`src/rtl/mem_access_unit.sv`:
```
// ---------------------------------------------------------------------------
// MemAccessUnit (top module mem_access_unit)
//
// Purpose:
//   Multi-cycle load/store sequencer sitting between the CPU memory stage and
//   the data memory. A request is checked for alignment, then turned into a
//   word-aligned bus access with big-endian byte enables. The pipeline is
//   held in stall until memory acknowledges or the access times out. Loads
//   capture the raw memory word and hand it to the read-data decoder
//   together with the registered offset/size/extension controls.
//
// Parameters:
//   TIMEOUT      maximum ACCESS cycles without memReady before busError (1..255)
//
// Ports:
//   clk          system clock, rising edge
//   rst          synchronous active-high reset
//   memRead      load request, held until stall drops
//   memWrite     store request, held until stall drops; wins over memRead
//   dataSize     00 word, 01 half, 10 byte, 11 illegal
//   bitExt       1 = zero-extend, 0 = sign-extend (passed to decoder)
//   physAddr     byte address of the access
//   wrData       right-justified store data
//   memRData     read word from memory
//   memReady     one-cycle memory acknowledge
//   stall        freeze the pipeline
//   memEnable    bus access in progress
//   memAddr      registered word-aligned address
//   memWe        byte enables, bit 3 drives bits 31:24
//   memWData     lane-replicated store data
//   rdData       captured read word for the decoder
//   decOffset    registered byte offset
//   decDataSize  registered access size
//   decBitExt    registered extension control
//   rdValid      one-cycle pulse, rdData is fresh
//   misaligned   one-cycle alignment fault pulse
//   busError     one-cycle timeout pulse
// ---------------------------------------------------------------------------
module mem_access_unit #(
    parameter int TIMEOUT = 15
) (
    input  logic        clk,
    input  logic        rst,
    input  logic        memRead,
    input  logic        memWrite,
    input  logic [1:0]  dataSize,
    input  logic        bitExt,
    input  logic [31:0] physAddr,
    input  logic [31:0] wrData,
    input  logic [31:0] memRData,
    input  logic        memReady,
    output logic        stall,
    output logic        memEnable,
    output logic [31:0] memAddr,
    output logic [3:0]  memWe,
    output logic [31:0] memWData,
    output logic [31:0] rdData,
    output logic [1:0]  decOffset,
    output logic [1:0]  decDataSize,
    output logic        decBitExt,
    output logic        rdValid,
    output logic        misaligned,
    output logic        busError
);

    typedef enum logic [1:0] {
        IDLE,
        ACCESS,
        DONE
    } stateType;

    localparam logic [7:0] TimeoutCount = 8'(TIMEOUT);

    stateType    state;
    logic [7:0]  count;
    logic        accessIsStore;
    logic        request;
    logic        requestMisaligned;
    logic [3:0]  laneWe;
    logic [31:0] laneData;

    // A request is any load or store strobe. Alignment is judged against the
    // natural size of the access; the reserved size code is always a fault.
    always_comb begin
        request           = memRead | memWrite;
        requestMisaligned = 1'b0;
        case (dataSize)
            2'b00:   requestMisaligned = (physAddr[1:0] != 2'b00);
            2'b01:   requestMisaligned = physAddr[0];
            2'b10:   requestMisaligned = 1'b0;
            default: requestMisaligned = 1'b1;
        endcase
    end

    // Store lane steering. Memory is big-endian, so byte offset 0 lives in
    // bits 31:24 and the enable walks down from bit 3 as the offset grows.
    // Data is replicated into every lane so the enables alone pick the bytes.
    always_comb begin
        laneWe   = 4'b0000;
        laneData = wrData;
        case (dataSize)
            2'b00: begin
                laneWe   = 4'b1111;
                laneData = wrData;
            end
            2'b01: begin
                laneWe   = physAddr[1] ? 4'b0011 : 4'b1100;
                laneData = {2{wrData[15:0]}};
            end
            2'b10: begin
                laneWe   = 4'b1000 >> physAddr[1:0];
                laneData = {4{wrData[7:0]}};
            end
            default: begin
                laneWe   = 4'b0000;
                laneData = wrData;
            end
        endcase
    end

    // Stall must rise in the very cycle the request shows up, before any
    // register has seen it, so it is decoded straight from state and inputs.
    // The DONE cycle deliberately releases the pipeline.
    assign stall = ((state == IDLE) && request) || (state == ACCESS);

    // Sequencer. All bus-facing and decoder-facing outputs are registered
    // here; the fault and valid pulses are set on the transition into DONE
    // so they appear for exactly that one cycle. A memReady in the final
    // counted cycle is taken as success because it is checked before the
    // timeout comparison.
    always_ff @(posedge clk) begin
        if (rst) begin
            state         <= IDLE;
            count         <= 8'd0;
            accessIsStore <= 1'b0;
            memEnable     <= 1'b0;
            memAddr       <= 32'd0;
            memWe         <= 4'b0000;
            memWData      <= 32'd0;
            rdData        <= 32'd0;
            decOffset     <= 2'b00;
            decDataSize   <= 2'b00;
            decBitExt     <= 1'b0;
            rdValid       <= 1'b0;
            misaligned    <= 1'b0;
            busError      <= 1'b0;
        end else begin
            rdValid    <= 1'b0;
            misaligned <= 1'b0;
            busError   <= 1'b0;
            case (state)
                IDLE: begin
                    if (request) begin
                        memAddr       <= {physAddr[31:2], 2'b00};
                        decOffset     <= physAddr[1:0];
                        decDataSize   <= dataSize;
                        decBitExt     <= bitExt;
                        memWData      <= laneData;
                        accessIsStore <= memWrite;
                        count         <= 8'd0;
                        if (requestMisaligned) begin
                            state      <= DONE;
                            misaligned <= 1'b1;
                        end else begin
                            state     <= ACCESS;
                            memEnable <= 1'b1;
                            memWe     <= memWrite ? laneWe : 4'b0000;
                        end
                    end
                end
                ACCESS: begin
                    count <= count + 8'd1;
                    if (memReady) begin
                        state     <= DONE;
                        memEnable <= 1'b0;
                        memWe     <= 4'b0000;
                        if (!accessIsStore) begin
                            rdData  <= memRData;
                            rdValid <= 1'b1;
                        end
                    end else if ((count + 8'd1) == TimeoutCount) begin
                        state     <= DONE;
                        memEnable <= 1'b0;
                        memWe     <= 4'b0000;
                        rdData    <= 32'd0;
                        busError  <= 1'b1;
                    end
                end
                DONE: begin
                    state <= IDLE;
                end
                default: begin
                    state <= IDLE;
                end
            endcase
        end
    end

endmodule
```
`config.mk`:
```
export PLATFORM = ihp-sg13g2
export DESIGN_NAME = mem_access_unit
export DESIGN_NICKNAME = d
export VERILOG_FILES = /design/src/rtl/mem_access_unit.sv
export SDC_FILE = /design/constraint.sdc
export NUM_CORES = 1
export LEC_CHECK = 0
export ABC_AREA = 1
export BUFFER_PORTS_ARGS = -buffer_cell sg13g2_buf_2
export CAP_MARGIN = 10
export CORE_ASPECT_RATIO = 0.6
export CORE_MARGIN = 20
export CORE_UTILIZATION = 30
export CTS_CLUSTER_DIAMETER = 120
export DETAILED_ROUTE_END_ITERATION = 8
export PLACE_DENSITY = 0.59
export SYNTH_ARGS = -nofsm -noshare
export SYNTH_HDL_FRONTEND = slang
export SYNTH_SLANG_ARGS = --single-unit
```
`constraint.sdc`:
```
create_clock -name clk -period 2 [get_ports clk]
set_clock_uncertainty 0.15 [all_clocks]
set_input_delay 0.3 -clock clk [delete_from_list [all_inputs] [get_ports clk]]
set_output_delay 0.3 -clock clk [all_outputs]
set_load 0.005 [all_outputs]
```
==> flow_metrics.env, run 1 <==
export IMPL_pwr_share_clk_pct=42.8
export IMPL_cts_sinks=118
export IMPL_crit_type="input pin to flip-flop"
export IMPL_cts_resized=0
export IMPL_clockBufferDepth=3
export IMPL_grt_overflow_total=0
export IMPL_row_count=36
export IMPL_antenna_found_initial=0
export IMPL_final_layout_size_suffix_gt1_share_pct=26.0
export IMPL_max_freq_ghz=0.590
export IMPL_drv_fanout=1
export IMPL_clk_insertion_delay_late_ps=360
export IMPL_layout_setup_ws_ps=305
export IMPL_place_worst_setup_slack_ps=305
export IMPL_violations="fanout limit"
export IMPL_dp_hpwl_um=20500
export IMPL_min_path_type="input pin to flip-flop"
export IMPL_placed_cells=936
export IMPL_nets=1170
export IMPL_period_minus_slack_ps=1700
export IMPL_netlist_area_sq_mm=0.00968
export IMPL_tap_cells=0
export IMPL_rsz0062_at_grt="false"
export IMPL_grt_pass1_wl_um=39300
export IMPL_cap_violations=0
export IMPL_holdWs_ps=22.8
export IMPL_htreeDepth=5
export IMPL_worstRegToRegCells=11
export IMPL_first_pass_iters=4
export IMPL_p_switching_w=0.00145
export IMPL_outcome="complete, but fails checks"
export IMPL_finalPower_w=0.00773
export IMPL_numCtsBuffers=49
export IMPL_synth_seq_cells=118
export IMPL_grt_max_degree=17
export IMPL_viasPerCell=4.82
export IMPL_p_int_w=0.00628
export IMPL_grt_pass1_vias=5677
export IMPL_ir_drop_uv=7550
export IMPL_leakagePower_nw=1110
export IMPL_post_cts_setup_buffers=0
export IMPL_min_period_over_period_pct=84.8
export IMPL_synth_area_per_cell_sq_um=16.4
export IMPL_multi_input_area_sq_mm=0.00316
export IMPL_synth_distinct_cells=26
export IMPL_synth_area_leaders="dfrbpq_1 (60%), o21ai_1 (10%), nand2_1 (9.4%), a21oi_1 (4.0%), inv_1 (3.8%)"
export IMPL_synth_top_cell_area_share_pct=59.7
export IMPL_drc=0
export IMPL_die_area_sq_mm=0.0487
export IMPL_min_path_cells=3
export IMPL_cp_data_arrival_time_ps=1770
export IMPL_start_util_pct=30.7
export IMPL_relSlewSlack_pct=87.0
export IMPL_worstMarginPinSlew_ps=325
export IMPL_syn_inst=592
export IMPL_synth_area_leader_cell="dfrbpq_1"
export IMPL_num_vias=5180
export IMPL_layout_cells_non_filler=1074
export IMPL_hold_viol_final=0
export IMPL_clk_pin_slew_worst_paths_ps=20
export IMPL_worstPathRequired_ps=2070
export IMPL_power_density_mw_per_mm2=503
export IMPL_place_congestion=0.531
export IMPL_antenna_cells=0
export IMPL_swShare_pct=18.8
export IMPL_die_width_um=272
export IMPL_area_growth_pct=58.7
export IMPL_wl_um=26400
export IMPL_drv_slew=0
export IMPL_ios=214
export IMPL_die_height_um=179
export IMPL_setup_tns_ps=0
export IMPL_wl_per_cell_um=24.6
export IMPL_worst_setup_path_start_kind="input pin"
export IMPL_core_sq_mm=0.0315
export IMPL_cp_max_fo=8
export IMPL_ant_nets=0
export IMPL_first_iter_violations=190
export IMPL_synth_seq_area_share_pct=59.7
export IMPL_p_seq_share_pct=46.5
export IMPL_cts_tree="done"
export IMPL_port_buffers=211
export IMPL_fill_cells=1875
export IMPL_register_area_sq_mm=0.00578
export IMPL_pwr_share_comb_pct=10.7
export IMPL_finalSetupViolCount=0
export IMPL_root_buffer="buf_8"
export IMPL_grt_use_total_pct=7.15
export IMPL_end_kind="flip-flop"
export IMPL_ys_warn_count=1
[worst max-delay path, cell delays in order]
cell,delay (ps)
dlygate4sd3_1,360
buf_2,90
nor3_2,50
nor2_1,70
inv_1,130
nor2_1,290
buf_8,160
buf_1,170
nand2_1,90
o21ai_1,60
[worst paths after layout]
check / from / end / slack, ps
min: wrData[4] / memWData[4]$_SDFFE_PP0P_ / 20
min reg2reg: memWData[6]$_SDFFE_PP0P_ / memWData[6]$_SDFFE_PP0P_ / 130
max reg2reg: count[0]$_SDFFE_PP0P_ / rdData[5]$_SDFFE_PP0P_ / 310
max: memWrite / memAddr[21]$_SDFFE_PP0P_ / 300
[flip-flops by register name (all words and copies together) (netlist names)]
name	count
memWData	32
rdData	32
memAddr	30
count	8
memWe	4
decDataSize	2
decOffset	2
state	2
accessIsStore	1
busError	1
decBitExt	1
memEnable	1
misaligned	1
rdValid	1
[cell usage in the layout, fill, tap and decap left out, drive strengths merged, types with 17 or more instances in the layout]
| cell type | instances |
|---|---|
| buf | 309 |
| nand2 | 129 |
| dfrbpq | 118 |
| tiehi | 118 |
| o21ai | 110 |
| dlygate4sd3 | 79 |
| inv | 79 |
| a21oi | 43 |
| nor2 | 25 |
| nand3 | 22 |
| nand2b | 17 |
[metrics by stage]
step	util (%)	cell area (sq um)
2_1_floorplan	-	10500
3_3_place_gp	39.8	12500
3_5_place_dp	39.8	12500
4_1_cts	48.7	15300
5_1_grt	48.8	15400
6_report	48.8	15400
[synthesized netlist by cell type (all sizes together)]
library cell,instances
nand2b,17
tielo,1
inv,69
nand2,129
nor2b,4
nor2,25
xor2,1
a21oi,43
a221oi,3
xnor2,1
buf,34
o21ai,110
nand4,1
a22oi,8
nand3,22
nor3,5
dfrbpq,118
tiehi,1
[layout make-up]
type	instances	area share, %
Sequential cell	118	37.6
Timing Repair Buffer	339	23.6
Multi-Input combinational cell	369	20.5
Clock buffer	49	9.79
Tie cell	120	5.67
Inverter	69	2.47
Clock inverter	10	0.354
[power groups by stage]
stage	clock network (W)	registers (W)	logic, W
detailed placement	0	0.00362	0.000738
floorplan	0	0.00361	0.000338
CTS	0.00337	0.00360	0.000837
global route	0.00349	0.00361	0.000935
global placement	0	0.00361	0.000735
finish	0.00331	0.00359	0.000828
[cells by family (layout without fill, tap and decap cells)]
group	count (synthesis)	after routing	share of synthesized area, %
other	2	120	0.150
DFF	118	118	59.7
xor gates and xnor gates	2	2	0.300
and+or+nand+nor	203	203	16.6
AOI/OAI and AO/OA	164	164	15.7
buffers and inverters	103	467	7.54
[timing repair]
action | in CTS | in global routing
setup endpoints to repair | 0 | 0
hold buffers | 78 | 1
hold endpoints to repair | 81 | 1
[per-layer routing]
| layer | vias up | global-route usage (%) | wire [um] |
|---|---|---|---|
| Metal1 | 2864 | - | - |
| Metal3 | 42 | 12.5 | 12500 |
| Metal5 | - | 0 | 27 |
| Metal4 | 7 | 0 | 162 |
| Metal2 | 2267 | 16.5 | 13800 |
Power figures use the tool's default switching activity.
==> run 2: changes to the inputs <==
Clock period 2 ns to 1.6 ns, I/O delays scaled along.
==> flow_metrics.env, run 2 (synthesized netlist as in run 1, its figures left out) <==
export IMPL_antenna_found_initial=0
export IMPL_finalSetupViolCount=0
export IMPL_final_common_cell="buf_2"
export IMPL_cts_sinks=118
export IMPL_wl_metal2_um=14100
export IMPL_tap_cells=0
export IMPL_die_width_um=272
export IMPL_hold_viol_final=0
export IMPL_drc=0
export IMPL_first_pass_iters=4
export IMPL_violations="fanout limit"
export IMPL_leakagePower_nw=1100
export IMPL_dp_hpwl_um=20300
export IMPL_finish_instance_area_sq_mm=0.0158
export IMPL_port_buffers=211
export IMPL_start_util_pct=30.7
export IMPL_min_path_cells=4
export IMPL_power_density_mw_per_mm2=616
export IMPL_place_congestion=0.532
export IMPL_final_cell_mix="buf_2 (225), nand2_1 (124), tiehi (118)"
export IMPL_cap_violations=0
export IMPL_max_freq_ghz=0.678
export IMPL_wl_per_cell_um=24.2
export IMPL_min_period_over_period_pct=92.2
export IMPL_clockBufferDepth=3
export IMPL_grt_use_total_pct=7.13
export IMPL_cp_data_arrival_time_ps=1570
export IMPL_ios=214
export IMPL_ir_drop_uv=9800
export IMPL_grt_pass1_wl_um=39000
export IMPL_worstMarginPinSlew_ps=206
export IMPL_grt_max_degree=17
export IMPL_cp_max_fo=8
export IMPL_placed_cells=943
export IMPL_place_area_sq_mm=0.0126
export IMPL_finalPower_w=0.00975
export IMPL_holdWs_ps=24.6
export IMPL_worst_setup_path_start_kind="flip-flop"
export IMPL_antenna_cells=0
export IMPL_die_height_um=179
export IMPL_drv_slew=0
export IMPL_ant_nets=0
export IMPL_die_area_sq_mm=0.0487
export IMPL_grt_overflow_total=0
export IMPL_rrSetupSlack_ps=120
export IMPL_first_iter_violations=203
export IMPL_grt_pass1_vias=5678
export IMPL_nets=1200
export IMPL_numCtsBuffers=49
export IMPL_clk_insertion_delay_late_ps=370
export IMPL_core_sq_mm=0.0315
export IMPL_area_growth_pct=63.6
export IMPL_rsz0062_at_grt="false"
export IMPL_root_buffer="buf_8"
export IMPL_final_layout_size_suffix_gt1_share_pct=27.0
export IMPL_drv_fanout=1
export IMPL_wl_metal3_um=12300
export IMPL_end_kind="flip-flop"
export IMPL_layout_cells_non_filler=1104
export IMPL_num_vias=5350
export IMPL_outcome="complete, but fails checks"
export IMPL_setup_tns_ps=0
export IMPL_crit_type="flip-flop to flip-flop"
export IMPL_htreeDepth=5
export IMPL_period_minus_slack_ps=1480
export IMPL_reg_largest_list="memWData x32, rdData x32, memAddr x30"
export IMPL_worstRegToRegCells=11
export IMPL_row_count=36
export IMPL_min_path_type="input pin to flip-flop"
export IMPL_cts_tree="done"
export IMPL_clk_pin_slew_worst_paths_ps=20
export IMPL_routed_wl_metal4_um=363
export IMPL_worstPathRequired_ps=1700
export IMPL_viasPerCell=4.85
export IMPL_wl_um=26700
export IMPL_relSlewSlack_pct=91.8
==> run 2: metal layers <==
| layer | part of all wire [%] | track usage (%) | vias to the layer above |
|---|---|---|---|
| Metal3 | 46 | 12.2 | 52 |
| Metal5 | 0.0075 | 0 | - |
| Metal2 | 53 | 16.9 | 2379 |
| Metal1 | - | - | 2917 |
| Metal4 | 1.4 | 0 | 2 |
==> run 2: cell type report <==
class	count	area, sq um
tie	120	871
clock inverter	10	54.4
clock buffer	49	1500
inverter	69	381
timing repair buffer	369	4070
sequential	118	5780
fill	1830	15700
multi-input combinational	369	3170
==> run 2: worst paths after layout <==
path                                            endpoint                      from
worst min register to register  memWData[6]$_SDFFE_PP0P_  memWData[6]$_SDFFE_PP0P_
worst min-delay path               misaligned$_SDFF_PP0_               dataSize[0]
worst max-delay path              rdData[4]$_SDFFE_PP0P_     count[3]$_SDFFE_PP0P_
worst max register to register    rdData[4]$_SDFFE_PP0P_     count[3]$_SDFFE_PP0P_
==> run 2: worst max-delay path, stage by stage, from the launching register on <==
cell	delay, ps
dfrbpq_1	190
nand2_2	90
nor2b_2	80
nand3_1	130
nand2_1	80
nand2_1	70
nor2_2	80
nand3_1	120
nand2_2	100
buf_8	100
buf_4	110
o21ai_1	60
==> run 2: through the flow <==
stage / setup WS (ps) / utilization (%)
after floorplan: 335 / -
after global placement: 92.0 / 39.9
after detailed placement: 42.4 / 39.9
after CTS: 20.6 / 50.1
after global routing: 21.4 / 50.3
final: 125 / 50.3
==> run 2: repair_timing <==
| action | CTS | global route |
|---|---|---|
| resized for setup | 0 | 13 |
| setup endpoints to repair | 0 | 54 |
| setup buffers | 0 | 2 |
| hold endpoints to repair | 102 | 0 |
| hold buffers | 101 | 0 |
==> run 2: report_power, final <==
group          switching (W)  internal, W
Sequential         0.0000998      0.00439
Combinational       0.000556     0.000526
Clock                0.00120      0.00298
Total                0.00185      0.00790
==> run 3: changes to the inputs <==
Settings changed: GPL_TIMING_DRIVEN set to 0.
==> flow_metrics.env, run 3 (synthesized netlist as in run 1, its figures left out) <==
export IMPL_outcome="complete, but fails checks"
export IMPL_violations="fanout limit"
export IMPL_p_seq_share_pct=45.8
export IMPL_relSlewSlack_pct=90.9
export IMPL_clk_pin_slew_worst_paths_ps=20
export IMPL_grt_max_degree=17
export IMPL_end_kind="flip-flop"
export IMPL_layout_cells_non_filler=1118
export IMPL_drc=0
export IMPL_min_period_over_period_pct=97.0
export IMPL_die_height_um=179
export IMPL_dp_hpwl_um=21300
export IMPL_clk_insertion_delay_late_ps=360
export IMPL_min_path_type="input pin to flip-flop"
export IMPL_wl_metal3_um=13100
export IMPL_htreeDepth=5
export IMPL_ir_drop_uv=13300
export IMPL_p_switching_w=0.00186
export IMPL_die_width_um=272
export IMPL_final_layout_size_suffix_gt1_share_pct=28.1
export IMPL_crit_type="input pin to flip-flop"
export IMPL_final_cell_mix="buf_2 (224), nand2_1 (123), tiehi (118)"
export IMPL_wl_per_cell_um=25.1
export IMPL_crit_chain="dlygate4sd3_1 > buf_2 > nor3_2 > nor2_1 > inv_1 > buf_4 > buf_4 > nand2_2 > buf_8 > buf_4 > buf_2 > o21ai_1"
export IMPL_slowest_stage="dlygate4sd3_1"
export IMPL_swShare_pct=19.0
export IMPL_cp_data_arrival_time_ps=1630
export IMPL_port_buffers=210
export IMPL_max_stage_delay_ps=370
export IMPL_clockBufferDepth=3
export IMPL_finish_instance_area_sq_mm=0.0160
export IMPL_grt_pass1_vias=5800
export IMPL_antenna_found_initial=0
export IMPL_numCtsBuffers=49
export IMPL_root_buffer="buf_8"
export IMPL_leakagePower_nw=1100
export IMPL_finalPower_w=0.00980
export IMPL_final_common_cell="buf_2"
export IMPL_grt_use_total_pct=7.51
export IMPL_antenna_cells=0
export IMPL_p_int_w=0.00793
export IMPL_worstMarginPinSlew_ps=229
export IMPL_rrSetupSlack_ps=80
export IMPL_viasPerCell=4.83
export IMPL_routed_wl_metal4_um=361
export IMPL_fill_cells=1791
export IMPL_cap_violations=0
export IMPL_wl_metal2_um=14600
export IMPL_drv_slew=0
export IMPL_core_sq_mm=0.0315
export IMPL_cp_common_cell="buf_4"
export IMPL_worstPathRequired_ps=1680
export IMPL_worst_setup_path_start_kind="input pin"
export IMPL_pwr_share_clk_pct=42.4
export IMPL_ios=214
export IMPL_first_pass_iters=4
export IMPL_hold_viol_final=0
export IMPL_grt_pass1_wl_um=40700
export IMPL_ant_nets=0
export IMPL_grt_overflow_total=0
export IMPL_max_freq_ghz=0.644
export IMPL_cp_max_fo=8
export IMPL_placed_cells=950
export IMPL_row_count=36
export IMPL_pwr_share_comb_pct=11.7
export IMPL_nets=1214
export IMPL_die_area_sq_mm=0.0487
export IMPL_reg_largest_list="memWData x32, rdData x32, memAddr x30"
export IMPL_place_congestion=0.535
export IMPL_power_density_mw_per_mm2=611
export IMPL_first_iter_violations=230
export IMPL_finalSetupViolCount=0
export IMPL_tap_cells=0
export IMPL_place_area_sq_mm=0.0127
export IMPL_period_minus_slack_ps=1550
export IMPL_start_util_pct=30.7
export IMPL_cts_sinks=118
export IMPL_rsz0062_at_grt="true"
export IMPL_cts_tree="done"
export IMPL_layout_setup_ws_ps=47.4
export IMPL_num_vias=5400
export IMPL_wl_um=28100
export IMPL_place_worst_setup_slack_ps=-309
export IMPL_drv_fanout=1
export IMPL_area_growth_pct=65.7
==> run 3: changes by cell type in the layout (fill, tap and decap cells not counted) <==
cell / before / now
buf_8: 36 / 40
dlygate4sd3_1: 101 / 98
nor2_1: 18 / 16
buf_1: 37 / 44
buf_4: 3 / 10
nand2_1: 124 / 123
dfrbpq_1: 117 / 114
nand2_2: 5 / 6
buf_2: 225 / 224
dfrbpq_2: 1 / 4
nor2_2: 7 / 9
==> run 3: metrics by stage <==
step / hold WS (ps) / setup TNS (ps) / utilization [%]
finish: 11.6 / 0 / 50.9
floorplan: 123 / 0 / -
CTS: 1.12 / -21.4 / 50.4
detailed placement: 128 / -9250 / 40.2
global route: 11.2 / -71.0 / 50.9
global placement: 126 / -117 / 39.5
==> run 3: what timing repair did <==
item | in CTS | in global routing
endpoints found under the setup margin | 60 | 74
setup buffers | 3 | 9
hold endpoints to repair | 100 | 0
pin swaps | 2 | 7
hold buffers | 99 | 0
resized for setup | 10 | 29
==> run 3: worst max-delay path: cells and delay by family <==
family	cells	cell delay, ps
buffers and inverters	8	1040
AND/OR/NAND/NOR	3	230
AO/OA/AOI/OAI	1	110
==> run 3: power by group through the flow <==
stage / logic [W] / registers (W) / clock network (W)
floorplan: 0.000422 / 0.00451 / 0
global placement: 0.000923 / 0.00451 / 0
detailed placement: 0.000966 / 0.00452 / 0
CTS: 0.00113 / 0.00449 / 0.00422
global route: 0.00128 / 0.00451 / 0.00438
finish: 0.00115 / 0.00449 / 0.00416
==> run 3: final cells by class <==
| class | count | area [sq um] | area share [%] |
|---|---|---|---|
| buffer | 34 | 359 | 2.24 |
| clock buffer | 49 | 1500 | 9.38 |
| clock inverter | 10 | 54.4 | 0.339 |
| inverter | 69 | 381 | 2.38 |
| multi-input combinational | 369 | 3180 | 19.8 |
| sequential | 118 | 5790 | 36.1 |
| tie | 120 | 871 | 5.43 |
| timing repair buffer | 349 | 3900 | 24.3 |
==> run 3: worst paths after layout <==
path	from	endpoint	cells past startpoint
setup / recovery	memWrite	memAddr[15]$_SDFFE_PP0P_	12
hold / removal	wrData[22]	memWData[22]$_SDFFE_PP0P_	4
setup reg to reg	state[1]$_SDFFE_PP0P_	memAddr[15]$_SDFFE_PP0P_	12
hold reg to reg	memWData[6]$_SDFFE_PP0P_	memWData[6]$_SDFFE_PP0P_	2
==> run 3: metal layers <==
layer	vias up	track usage, %	part of all wire [%]
Metal1	2947	-	-
Metal2	2401	17.4	52
Metal3	52	13.1	47
Metal4	0	0	1.3
Metal5	-	0	0
